==> config.mk <==
export PLATFORM = ihp-sg13g2
export DESIGN_NAME = rom_ctrl_digest_cmp
export DESIGN_NICKNAME = d
export VERILOG_FILES = /design/src/rtl/rom_ctrl_pkg.sv /design/src/rtl/rom_ctrl_digest_cmp_beat.sv /design/src/rtl/rom_ctrl_digest_cmp.sv
export SDC_FILE = /design/constraint.sdc
export NUM_CORES = 1
export LEC_CHECK = 0
export ABC_AREA = 1
export BUFFER_PORTS_ARGS = -buffer_cell sg13g2_buf_1
export CAP_MARGIN = 25
export CORE_MARGIN = 25
export CORE_UTILIZATION = 52
export DETAILED_ROUTE_END_ITERATION = 12
export PLACE_DENSITY_LB_ADDON = 0.08
export REMOVE_ABC_BUFFERS = 1
export SETUP_SLACK_MARGIN = 0.02
export SYNTH_ARGS = -nofsm -noshare
export SYNTH_HDL_FRONTEND = slang
export SYNTH_SLANG_ARGS = --single-unit
==> constraint.sdc <==
create_clock -name clk_i -period 4.77 [get_ports clk_i]
set_input_delay 0.7155 -clock clk_i [delete_from_list [all_inputs] [get_ports clk_i]]
set_output_delay 0.7155 -clock clk_i [all_outputs]
set_load 0.02 [all_outputs]
==> src/rtl/rom_ctrl_pkg.sv <==
// Shared types for the ROM controller digest comparator.
//   mubi4_t            : multi-bit boolean used for the check verdict
//   digest_cmp_state_e : sparse FSM encoding, pairwise Hamming distance >= 3
//   vbits()            : width helper that never returns 0
package rom_ctrl_pkg;

  typedef enum logic [3:0] {
    MuBi4True  = 4'h6,
    MuBi4False = 4'h9
  } mubi4_t;

  // Idle^Check = 4 bits, Idle^Done = 3 bits, Check^Done = 3 bits.
  typedef enum logic [4:0] {
    DcIdle  = 5'b10110,
    DcCheck = 5'b01011,
    DcDone  = 5'b00101
  } digest_cmp_state_e;

  function automatic int unsigned vbits(int unsigned value);
    return (value <= 1) ? 1 : $clog2(value);
  endfunction

endpackage

==> src/rtl/rom_ctrl_digest_cmp_beat.sv <==
// Combinational beat slicer/comparator.
//   digest_i / exp_digest_i : full computed / expected digests, word 0 in LSBs
//   beat_idx_i              : beat to select
//   beat_data_o             : selected computed beat
//   beat_match_o            : whole beat equals the expected beat
//   word_mismatch_o         : one bit per word of the beat, set on mismatch
module rom_ctrl_digest_cmp_beat
  import rom_ctrl_pkg::*;
#(
  parameter int unsigned NumWords      = 8,
  parameter int unsigned WordW         = 32,
  parameter int unsigned WordsPerCycle = 1,
  localparam int unsigned BeatW        = WordsPerCycle * WordW,
  localparam int unsigned NumBeats     = NumWords / WordsPerCycle,
  localparam int unsigned BeatIdxW     = vbits(NumBeats)
) (
  input  logic [NumWords*WordW-1:0] digest_i,
  input  logic [NumWords*WordW-1:0] exp_digest_i,
  input  logic [BeatIdxW-1:0]       beat_idx_i,
  output logic [BeatW-1:0]          beat_data_o,
  output logic                      beat_match_o,
  output logic [WordsPerCycle-1:0]  word_mismatch_o
);

  logic [BeatW-1:0] exp_beat;

  // Constant-offset mux; an out-of-range index yields zero data.
  always_comb begin
    beat_data_o = '0;
    exp_beat    = '0;
    for (int b = 0; b < int'(NumBeats); b++) begin
      if (beat_idx_i == BeatIdxW'(b)) begin
        beat_data_o = digest_i[b*BeatW +: BeatW];
        exp_beat    = exp_digest_i[b*BeatW +: BeatW];
      end
    end
  end

  always_comb begin
    word_mismatch_o = '0;
    for (int w = 0; w < int'(WordsPerCycle); w++) begin
      word_mismatch_o[w] = (beat_data_o[w*WordW +: WordW] != exp_beat[w*WordW +: WordW]);
    end
  end

  assign beat_match_o = ~|word_mismatch_o;

endmodule

==> src/rtl/rom_ctrl_digest_cmp.sv <==
// Digest comparator for the ROM checker. After start_i it walks the computed
// and expected digests beat by beat, streams each computed beat to the key
// manager over valid/ready and produces a multi-bit verdict in Done.
// Optional feature macro: ROM_CTRL_DIGEST_CMP_MISMATCH_CNT_EN (per-word
// saturating mismatch counter on mismatch_cnt_o; tied to zero otherwise).
//   clk_i, rst_i          : clock, synchronous active-high reset
//   start_i, clear_i      : begin a check (Idle) / re-arm (Done)
//   digest_i, exp_digest_i: computed / expected digest, word 0 in LSBs
//   kmgr_valid_o/data_o/ready_i : beat stream to the key manager
//   done_o, good_o        : completion and mubi4 verdict
//   mismatch_cnt_o        : mismatching word count
//   alert_o               : fatal consistency alert (combinational)
module rom_ctrl_digest_cmp
  import rom_ctrl_pkg::*;
#(
  parameter int unsigned NumWords      = 8,
  parameter int unsigned WordW         = 32,
  parameter int unsigned WordsPerCycle = 1,
  localparam int unsigned BeatW        = WordsPerCycle * WordW,
  localparam int unsigned NumBeats     = NumWords / WordsPerCycle,
  localparam int unsigned BeatIdxW     = vbits(NumBeats),
  localparam int unsigned CntW         = vbits(NumWords + 1)
) (
  input  logic                      clk_i,
  input  logic                      rst_i,
  input  logic                      start_i,
  input  logic                      clear_i,
  input  logic [NumWords*WordW-1:0] digest_i,
  input  logic [NumWords*WordW-1:0] exp_digest_i,
  output logic                      kmgr_valid_o,
  output logic [BeatW-1:0]          kmgr_data_o,
  input  logic                      kmgr_ready_i,
  output logic                      done_o,
  output mubi4_t                    good_o,
  output logic [CntW-1:0]           mismatch_cnt_o,
  output logic                      alert_o
);

  if (NumWords < 1 || (NumWords % WordsPerCycle) != 0) begin : gen_param_check
    $fatal(1, "rom_ctrl_digest_cmp: WordsPerCycle must divide NumWords >= 1");
  end

  localparam logic [BeatIdxW-1:0] LastBeat = BeatIdxW'(NumBeats - 1);

  digest_cmp_state_e state_q, state_d;
  logic [BeatIdxW-1:0] beat_q, beat_d;
  logic [BeatIdxW-1:0] beat_inv_q;
  logic                match_q;
  mubi4_t              good_q;

  logic                     in_idle, in_check, in_done, state_err;
  logic                     hs, last_beat, cnt_err, rearm;
  logic                     beat_match;
  logic [WordsPerCycle-1:0] word_mismatch;
  logic [BeatW-1:0]         beat_data;

  rom_ctrl_digest_cmp_beat #(
    .NumWords      (NumWords),
    .WordW         (WordW),
    .WordsPerCycle (WordsPerCycle)
  ) u_beat (
    .digest_i        (digest_i),
    .exp_digest_i    (exp_digest_i),
    .beat_idx_i      (beat_q),
    .beat_data_o     (beat_data),
    .beat_match_o    (beat_match),
    .word_mismatch_o (word_mismatch)
  );

  // State register.
  always_ff @(posedge clk_i) begin
    if (rst_i) state_q <= DcIdle;
    else       state_q <= state_d;
  end

  // Next-state logic; an invalid encoding is held so the alert stays up.
  always_comb begin
    state_d = state_q;
    case (state_q)
      DcIdle:  if (start_i)            state_d = DcCheck;
      DcCheck: if (hs && last_beat)    state_d = DcDone;
      DcDone:  if (clear_i)            state_d = DcIdle;
      default: state_d = state_q;
    endcase
  end

  // State decode outputs.
  always_comb begin
    in_idle   = 1'b0;
    in_check  = 1'b0;
    in_done   = 1'b0;
    state_err = 1'b0;
    case (state_q)
      DcIdle:  in_idle   = 1'b1;
      DcCheck: in_check  = 1'b1;
      DcDone:  in_done   = 1'b1;
      default: state_err = 1'b1;
    endcase
  end

  assign hs        = in_check & kmgr_ready_i;
  assign last_beat = (beat_q == LastBeat);
  assign rearm     = in_done & clear_i;

  // Redundant beat counter: a complemented shadow copy flags any upset.
  always_comb begin
    beat_d = beat_q;
    if (hs && !last_beat) beat_d = beat_q + BeatIdxW'(1);
    else if (rearm)       beat_d = '0;
  end

  always_ff @(posedge clk_i) begin
    if (rst_i) begin
      beat_q     <= '0;
      beat_inv_q <= '1;
    end else begin
      beat_q     <= beat_d;
      beat_inv_q <= ~beat_d;
    end
  end

  assign cnt_err = (beat_q != ~beat_inv_q);

  // Running match flag and verdict; verdict includes the final beat.
  always_ff @(posedge clk_i) begin
    if (rst_i) begin
      match_q <= 1'b1;
      good_q  <= MuBi4False;
    end else if (hs) begin
      match_q <= match_q & beat_match;
      if (last_beat) good_q <= (match_q && beat_match) ? MuBi4True : MuBi4False;
    end else if (rearm) begin
      match_q <= 1'b1;
      good_q  <= MuBi4False;
    end
  end

`ifdef ROM_CTRL_DIGEST_CMP_MISMATCH_CNT_EN
  logic [CntW-1:0] mis_cnt_q;
  logic [CntW:0]   mis_sum;

  // Saturating accumulation of mismatching words in this beat.
  always_comb begin
    mis_sum = {1'b0, mis_cnt_q};
    for (int i = 0; i < int'(WordsPerCycle); i++) begin
      mis_sum = mis_sum + (CntW+1)'(word_mismatch[i]);
    end
    if (mis_sum[CntW]) mis_sum = {1'b0, {CntW{1'b1}}};
  end

  always_ff @(posedge clk_i) begin
    if (rst_i)      mis_cnt_q <= '0;
    else if (hs)    mis_cnt_q <= mis_sum[CntW-1:0];
    else if (rearm) mis_cnt_q <= '0;
  end

  assign mismatch_cnt_o = mis_cnt_q;
`else
  logic unused_word_mismatch;
  assign unused_word_mismatch = ^word_mismatch;
  assign mismatch_cnt_o       = '0;
`endif

  assign kmgr_valid_o = in_check;
  assign kmgr_data_o  = in_check ? beat_data : '0;
  assign done_o       = in_done;
  assign good_o       = good_q;

  assign alert_o = state_err
                 | (start_i & ~in_idle)
                 | (clear_i & in_check)
                 | (in_idle & (beat_q != '0))
                 | (in_done & (beat_q != LastBeat))
                 | cnt_err;

endmodule
==> results of run 1 <==
-- cells in the final DEF, fill, tap and decap left out, drive strengths merged --
master | netlist | layout
a21o | 1 | 1
a21oi | 35 | 35
a221oi | 2 | 2
and2 | 1 | 1
buf | 94 | 676
dfrbpq | 14 | 14
inv | 197 | 197
nand2 | 713 | 713
nand2b | 11 | 11
nand3 | 52 | 52
nand3b | 1 | 1
nand4 | 3 | 3
nor2 | 346 | 346
nor2b | 193 | 193
nor3 | 65 | 65
o21ai | 34 | 34
tiehi | 1 | 14
tielo | 1 | 4
xnor2 | 6 | 6
xor2 | 3 | 3
-- worst paths after layout --
kind / slack, ns / startpoint / end / cells after the start
hold / removal: 0.31 / state_q[0]$_SDFFE_PP0P_ / state_q[0]$_SDFFE_PP0P_ / 2
setup / recovery: 1.81 / beat_q[2]$_SDFF_PP0_ / kmgr_data_o[29] / 13
setup reg to reg: 2.04 / beat_q[0]$_SDFF_PP0_ / good_o[0]$_SDFFE_PP1P_ / 15
hold reg to reg: 0.31 / state_q[0]$_SDFFE_PP0P_ / state_q[0]$_SDFFE_PP0P_ / 2
-- cell families (layout without fill, tap and decap cells) --
logic type | after synthesis | in the layout | share of synthesized area (%)
and+or+nand+nor | 1385 | 1385 | 73.8
DFF | 14 | 14 | 4.71
xor gates and xnor gates | 9 | 9 | 0.898
AOI/OAI and AO/OA | 72 | 72 | 4.59
other | 2 | 18 | 0.0997
buffers and inverters | 291 | 873 | 15.9
-- flip-flops by register name, summed over array words and instances (netlist names) --
register    flops
state_q         5
beat_inv_q      3
beat_q          3
good_o          2
match_q         1
-- worst max-delay path: stages (launching register included) --
cell and delay (ns):
sg13g2_dfrbpq_1 0.28, sg13g2_buf_1 0.21, sg13g2_inv_4 0.07, sg13g2_buf_1 0.20, sg13g2_buf_1 0.20, sg13g2_nor2_1 0.38
sg13g2_buf_1 0.28, sg13g2_nand2_1 0.09, sg13g2_nand2_1 0.05, sg13g2_nor2_1 0.04, sg13g2_nand2_1 0.05, sg13g2_inv_1 0.04
sg13g2_nor2_1 0.07, sg13g2_buf_1 0.16
-- cells in the mapped netlist, drive strengths merged (6+ instances only) --
cell type | n | share of area (%)
dfrbpq | 14 | 4.7
a21oi | 35 | 2.2
xnor2 | 6 | 0.60
buf | 94 | 8.4
nand2 | 713 | 36
nor2b | 193 | 12
nor3 | 65 | 4.1
o21ai | 34 | 2.1
nand3 | 52 | 3.2
nor2 | 346 | 18
nand2b | 11 | 0.69
inv | 197 | 7.6
-- per-stage QoR --
| step | util (%) | hold WS, ns | instance area [um2] | cells | total power, mW |
|---|---|---|---|---|---|
| floorplan | - | 0.281 | 13500 | 1695 | 0.322 |
| global route | 68.0 | 0.312 | 18400 | 2371 | 0.573 |
| detailed placement | 67.7 | 0.297 | 18300 | 2368 | 0.462 |
| finish | 68.0 | 0.308 | 18400 | 2371 | 0.544 |
| CTS | 68.0 | 0.306 | 18400 | 2371 | 0.537 |
| global placement | 67.7 | 0.299 | 18300 | 2368 | 0.458 |
-- power groups by stage --
stage                     sequential (mW)  clock (mW)  combinational (mW)
final                               0.177      0.0745               0.292
after CTS                           0.177      0.0738               0.286
after detailed placement            0.179           0               0.284
after global placement              0.178           0               0.279
after floorplan                     0.177           0               0.145
after global routing                0.178      0.0772               0.318
-- final cells by class --
cell class / count / share of cell area [%]
tie cells: 18 / 0.710
flip-flops and latches: 14 / 3.73
repair buffers: 673 / 26.5
inverters: 197 / 5.98
multi-input cells: 1466 / 62.7
clock buffers: 3 / 0.384
-- routing by layer --
layer / global-route usage (%) / vias to the layer above / routed length, um
Metal3: 30.3 / 736 / 32000
Metal1: - / 6439 / -
Metal4: 2.07 / 24 / 5740
Metal5: 0 / - / 215
Metal2: 38.3 / 5721 / 27400
==> results_dict.tcl, run 1 <==
set metrics [dict create \
    outcome "finished clean" \
    post_cts_hold_buffer_count 0 \
    crit_path_start_kind "flop" \
    power.net_switching_mw 0.180 \
    timing.critical_path.required_ns 4.05 \
    crit_path_end_kind "output pin" \
    worst_slew_pin_slew_ns 0.681 \
    grt_util_all_layers_pct 17.4 \
    max-slew-margin-rel_pct 72.8 \
    std_cell_rows 43 \
    seq_area_um2 686 \
    max-vdd-ir-drop_mv 1.69 \
    drt_pass1_iterations 5 \
    power_report.internal_total_mw 0.363 \
    design.portCount 560 \
    cts_buffers 3 \
    timing.final.crit_period_ns 2.96 \
    post-cts-setup-buffers 0 \
    setup_viol 0 \
    cts.sink_count 14 \
    die_width_um 217 \
    synthesis.area_um2 14600 \
    place.detailed.hpwl_um 58300 \
    clk_transition_reported_paths_ns 0.03 \
    vias_per_cell 5.45 \
    syn_to_final_growth_pct 26.5 \
    ant_nets 0 \
    grt_antenna_before_repair 0 \
    tns_ns 0 \
    combinational_fraction_of_design_power_pct 53.7 \
    clock_path_buffers 2 \
    coreArea_um2 27100 \
    postSynthCellCount 1773 \
    sequential_fraction_of_the_synthesis_area_pct 4.71 \
    grt_setup_unrepaired "no" \
    ys_ff_latch 14 \
    place.gp.congestion 0.667 \
    crit_arrival_ns 2.24 \
    timing.critical_path.fanout_max 8 \
    power-per-cell-area_nw_per_um2 29.6 \
    yosys.cell_types.count 31 \
    postSynth.topFlopCell "sg13g2_dfrbpq_1" \
    post_route_cells_drive_above_1_share_pct 1.35 \
    nWellTaps 0 \
    hold_viol 0 \
    clockPowerShare_pct 13.7 \
    remaining_overflow_grt 0 \
    drc 0 \
    post_cts_resize_count 0 \
    period_share_pct 62.0 \
    layout.nets 2890 \
    place.port_buffers 555 \
    p_seq_share_pct 32.6 \
    multiInputGateArea_um2 11500 \
    yosys_warnings 1 \
    timing_max_transition_violations_final 0 \
    dr_total_vias 12920 \
    vias_in_the_first_global_route 12185 \
    synth.avg_cell_area_um2 8.21 \
    leakage_nw 578 \
    max_clock_freq_mhz 338 \
    grt_pass1_wl_um 92300 \
    htree_num_levels 1 \
    fillCellCount 1754 \
    start_util_pct 53.8 \
    worstSetupPathType "reg -> out" \
    cts_root_buf "sg13g2_buf_8" \
    die_height_um 217 \
    pin_count_of_the_biggest_net_entering_global_routing 9 \
    wl_per_cell_um 27.6 \
    cts_tree "built" \
    worst_hold_path_type "reg -> reg" \
    timing.clock.skew_ns 0.000577 \
    die_area_um2 47200 \
    drv_fanout 0 \
    dp_slack_ns 1.98 \
    worst_slack_setup_final_ns 1.81 \
    antenna_diode_count 0 \
    clk_latency_ns 0.13 \
    timing.max_cap.violations 0 \
    postRouteWirelength_um 65300 \
    drt_first_iter_violations 1043 \
    switching_share_pct 33.1 \
]
Note: power is estimated with default switching activity, not from simulation.
==> run 2: changes to the inputs <==
Settings changed: ABC_AREA 1 to 0, CORE_UTILIZATION 52 to 39.
Clock period 4.77 ns to 2.4 ns, I/O delays scaled along.
==> run 2 against run 1 <==
- worst setup slack got worse by 1.6 ns
- via count decreased by 43%
- synthesized cell count is 64% lower
- first-iteration DRC count decreased by 60%
- sequential power increased by 81%
- combinational power grew 53%
- sequential share of layout area increased by 1.1 points
- wire length fell by 25%
- largest power group unchanged
- critical endpoint is now good_o[2]$_SDFFE_PP0P_
==> results_dict.tcl, run 2 <==
set metrics [dict create \
    grt_antenna_before_repair 0 \
    crit_arrival_ns 2.19 \
    instance_count_on_the_critical_path 10 \
    place.gp.congestion 0.677 \
    clk_latency_ns 0.13 \
    post_cts_hold_buffer_count 0 \
    sum_of_routed_wire_segments_on_metal2_um 23900 \
    fillCellCount 1557 \
    postPlaceCellArea_um2 14000 \
    max-slew-margin-rel_pct 84.4 \
    cts.sink_count 14 \
    crit_family "buffers and inverters" \
    critical_path.startpoint "beat_q[2]$_SDFF_PP0_" \
    synth.most_common_cell "sg13g2_mux2_1" \
    detailroute.wirelength.metal4_um 771 \
    max-vdd-ir-drop_mv 1.71 \
    post_route_cells_drive_above_1_share_pct 2.67 \
    dr_total_vias 7357 \
    hp-start "state_q[3]$_SDFFE_PP0P_" \
    most-common-layout-cells "633 x sg13g2_buf_1, 81 x sg13g2_mux2_1, 77 x sg13g2_mux4_1, 48 x sg13g2_and2_1, 31 x sg13g2_a22oi_1" \
    place.port_buffers 555 \
    timing.max_cap.violations 0 \
    postSynth.topFlopCell "sg13g2_dfrbpq_1" \
    timing_max_transition_violations_final 0 \
    drt_pass1_iterations 4 \
    std_cell_rows 42 \
    final_cell_area_um2 14100 \
    timing.final.crit_period_ns 2.17 \
    final_common_cell "sg13g2_buf_1" \
    hold_viol 0 \
    worstSetupPathType "reg -> reg" \
    synth.avg_cell_area_um2 16.1 \
    clk_transition_reported_paths_ns 0.03 \
    r2r_start "beat_q[2]$_SDFF_PP0_" \
    post_cts_resize_count 0 \
    die_height_um 212 \
    crit_path_cell_trace "buf_1, buf_1, buf_2, mux4_1, mux2_1, xor2_1, nor3_1, and4_1, and4_1, a21o_1" \
    die_width_um 212 \
    cp_slowest_stage_delay_ns 0.30 \
    grt_pass1_wl_um 66300 \
    crit_path_end_kind "flop" \
    crit_path_start_kind "flop" \
    power.total_mw 0.918 \
    pin_count_of_the_biggest_net_entering_global_routing 9 \
    finalCoreUtilization_pct 55.1 \
    worst_slew_pin_slew_ns 0.391 \
    wl_per_cell_um 39.4 \
    yosys.cell_types.count 36 \
    place.detailed.hpwl_um 44800 \
    postSynthCellCount 638 \
    worst-path-buf-inv 3 \
    ant_nets 0 \
    largestRegisters "state_q (5), beat_inv_q (3), beat_q (3)" \
    setup_viol 0 \
    start_util_pct 40.0 \
    timing.critical_path.fanout_max 8 \
    htree_num_levels 1 \
    synthesis.area_um2 10200 \
    crit_end "good_o[2]$_SDFFE_PP0P_" \
    registers.top_by_ff_count "state_q" \
    outcome "finished clean" \
    coreArea_um2 25600 \
    max_clock_freq_mhz 460 \
    finish.cell_count_without_fillers 1238 \
    die_area_um2 45000 \
    timing.clock.skew_ns 0.00116 \
    layout.nets 1757 \
    syn_to_final_growth_pct 37.6 \
    timing.critical_path.required_ns 2.41 \
    timing.rr.end "good_o[2]$_SDFFE_PP0P_" \
    most_common_library_cells_after_synthesis "81 x sg13g2_mux2_1, 77 x sg13g2_mux4_1, 48 x sg13g2_and2_1" \
    cts_buffers 3 \
    vias_in_the_first_global_route 7982 \
    setup.reg_to_reg.worst_slack_ns 0.23 \
    synth_largest_type_area_fraction_pct 28.6 \
    synth_top_area_cell "sg13g2_mux4_1" \
    cts_root_buf "sg13g2_buf_8" \
    power-per-cell-area_nw_per_um2 65.1 \
    post-cts-setup-buffers 0 \
    vias_per_cell 5.94 \
    wl_metal3_um 24100 \
    antenna_diode_count 0 \
    worst_slack_setup_final_ns 0.227 \
    yosys-top-cells-area "sg13g2_mux4_1 29%, sg13g2_mux2_1 14%, sg13g2_dfrbpq_1 6.7%" \
    reg2reg_depth 10 \
    drc 0 \
    drv_fanout 0 \
    sequential_fraction_of_the_synthesis_area_pct 6.69 \
    period_share_pct 90.5 \
    leakage_nw 772 \
    holdWs_ns 0.318 \
    tns_ns 0 \
    cp_slowest_cell "sg13g2_dfrbpq_1" \
    flip_flop_count_of_the_largest_register_after_layout 5 \
    ys_ff_latch 14 \
    dp_slack_ns 0.237 \
    grt_setup_unrepaired "no" \
    postRouteWirelength_um 48800 \
    worst_hold_path_type "reg -> reg" \
    remaining_overflow_grt 0 \
    design.portCount 560 \
    yosys_warnings 1 \
    numPlacedInstances 1235 \
    cts_tree "built" \
    drt_first_iter_violations 413 \
    clock_path_buffers 2 \
    nWellTaps 0 \
    grt_util_all_layers_pct 13.7 \
]
-- run 2: cell types whose count changed in the layout (fill, tap and decap cells not counted), moves of 39 or more --
cell            previous run  this run
sg13g2_mux2_1              0        81
sg13g2_nor3_1             64         4
sg13g2_mux4_1              0        77
sg13g2_nor2_1            335        22
sg13g2_buf_1             672       633
sg13g2_and2_1              1        48
sg13g2_nor2b_1           192        27
sg13g2_nand3_1            52        12
sg13g2_inv_1             191        16
sg13g2_nand2_1           704        28
-- run 2: final cells by class --
| type | count | area [um2] | share of cell area, % |
|---|---|---|---|
| timing repair buffer | 654 | 4810 | 34.1 |
| inverter | 19 | 109 | 0.772 |
| tie | 18 | 131 | 0.926 |
| clock buffer | 3 | 70.8 | 0.502 |
| multi-input combinational | 530 | 8290 | 58.8 |
| sequential | 14 | 686 | 4.86 |
-- run 2: cell families after synthesis --
family,share of synthesized area [%]
buf+inv,12.3
compound gates,14.5
simple gates,18.4
other cells,0.142
mux,43.0
xor+xnor,4.96
flops,6.69
-- run 2: worst min-delay path by stage --
stage,to,slack (ns),depth (start not counted)
after global routing,state_q[3]$_SDFFE_PP0P_,0.34,2
after global placement,state_q[3]$_SDFFE_PP0P_,0.31,2
final,state_q[3]$_SDFFE_PP0P_,0.32,2
after CTS,state_q[3]$_SDFFE_PP0P_,0.32,2
after detailed placement,state_q[3]$_SDFFE_PP0P_,0.31,2
after floorplan,state_q[3]$_SDFFE_PP0P_,0.29,2
-- run 2: layer usage --
metal	up-vias	part of all wire, %	track usage [%]
Metal1	3699	-	-
Metal2	3551	49	31.5
Metal3	107	49	23.8
Metal4	0	1.6	0.0585
Metal5	-	0	0
-- run 2: power by group --
group | total (mW) | switching [mW] | internal (mW)
Combinational | 0.448 | 0.182 | 0.266
Sequential | 0.320 | 0.00543 | 0.314
Clock | 0.150 | 0.0571 | 0.0924
-- run 2: worst register-to-register path, delay by kind of cell, from the launching register on --
family                 cells  stage delay, ns
buffers and inverters      3            0.66
multiplexers               2            0.40
XOR/XNOR                   1            0.11
flip-flops                 1            0.30
AO/OA/AOI/OAI              1            0.12
AND/OR/NAND/NOR            3            0.48
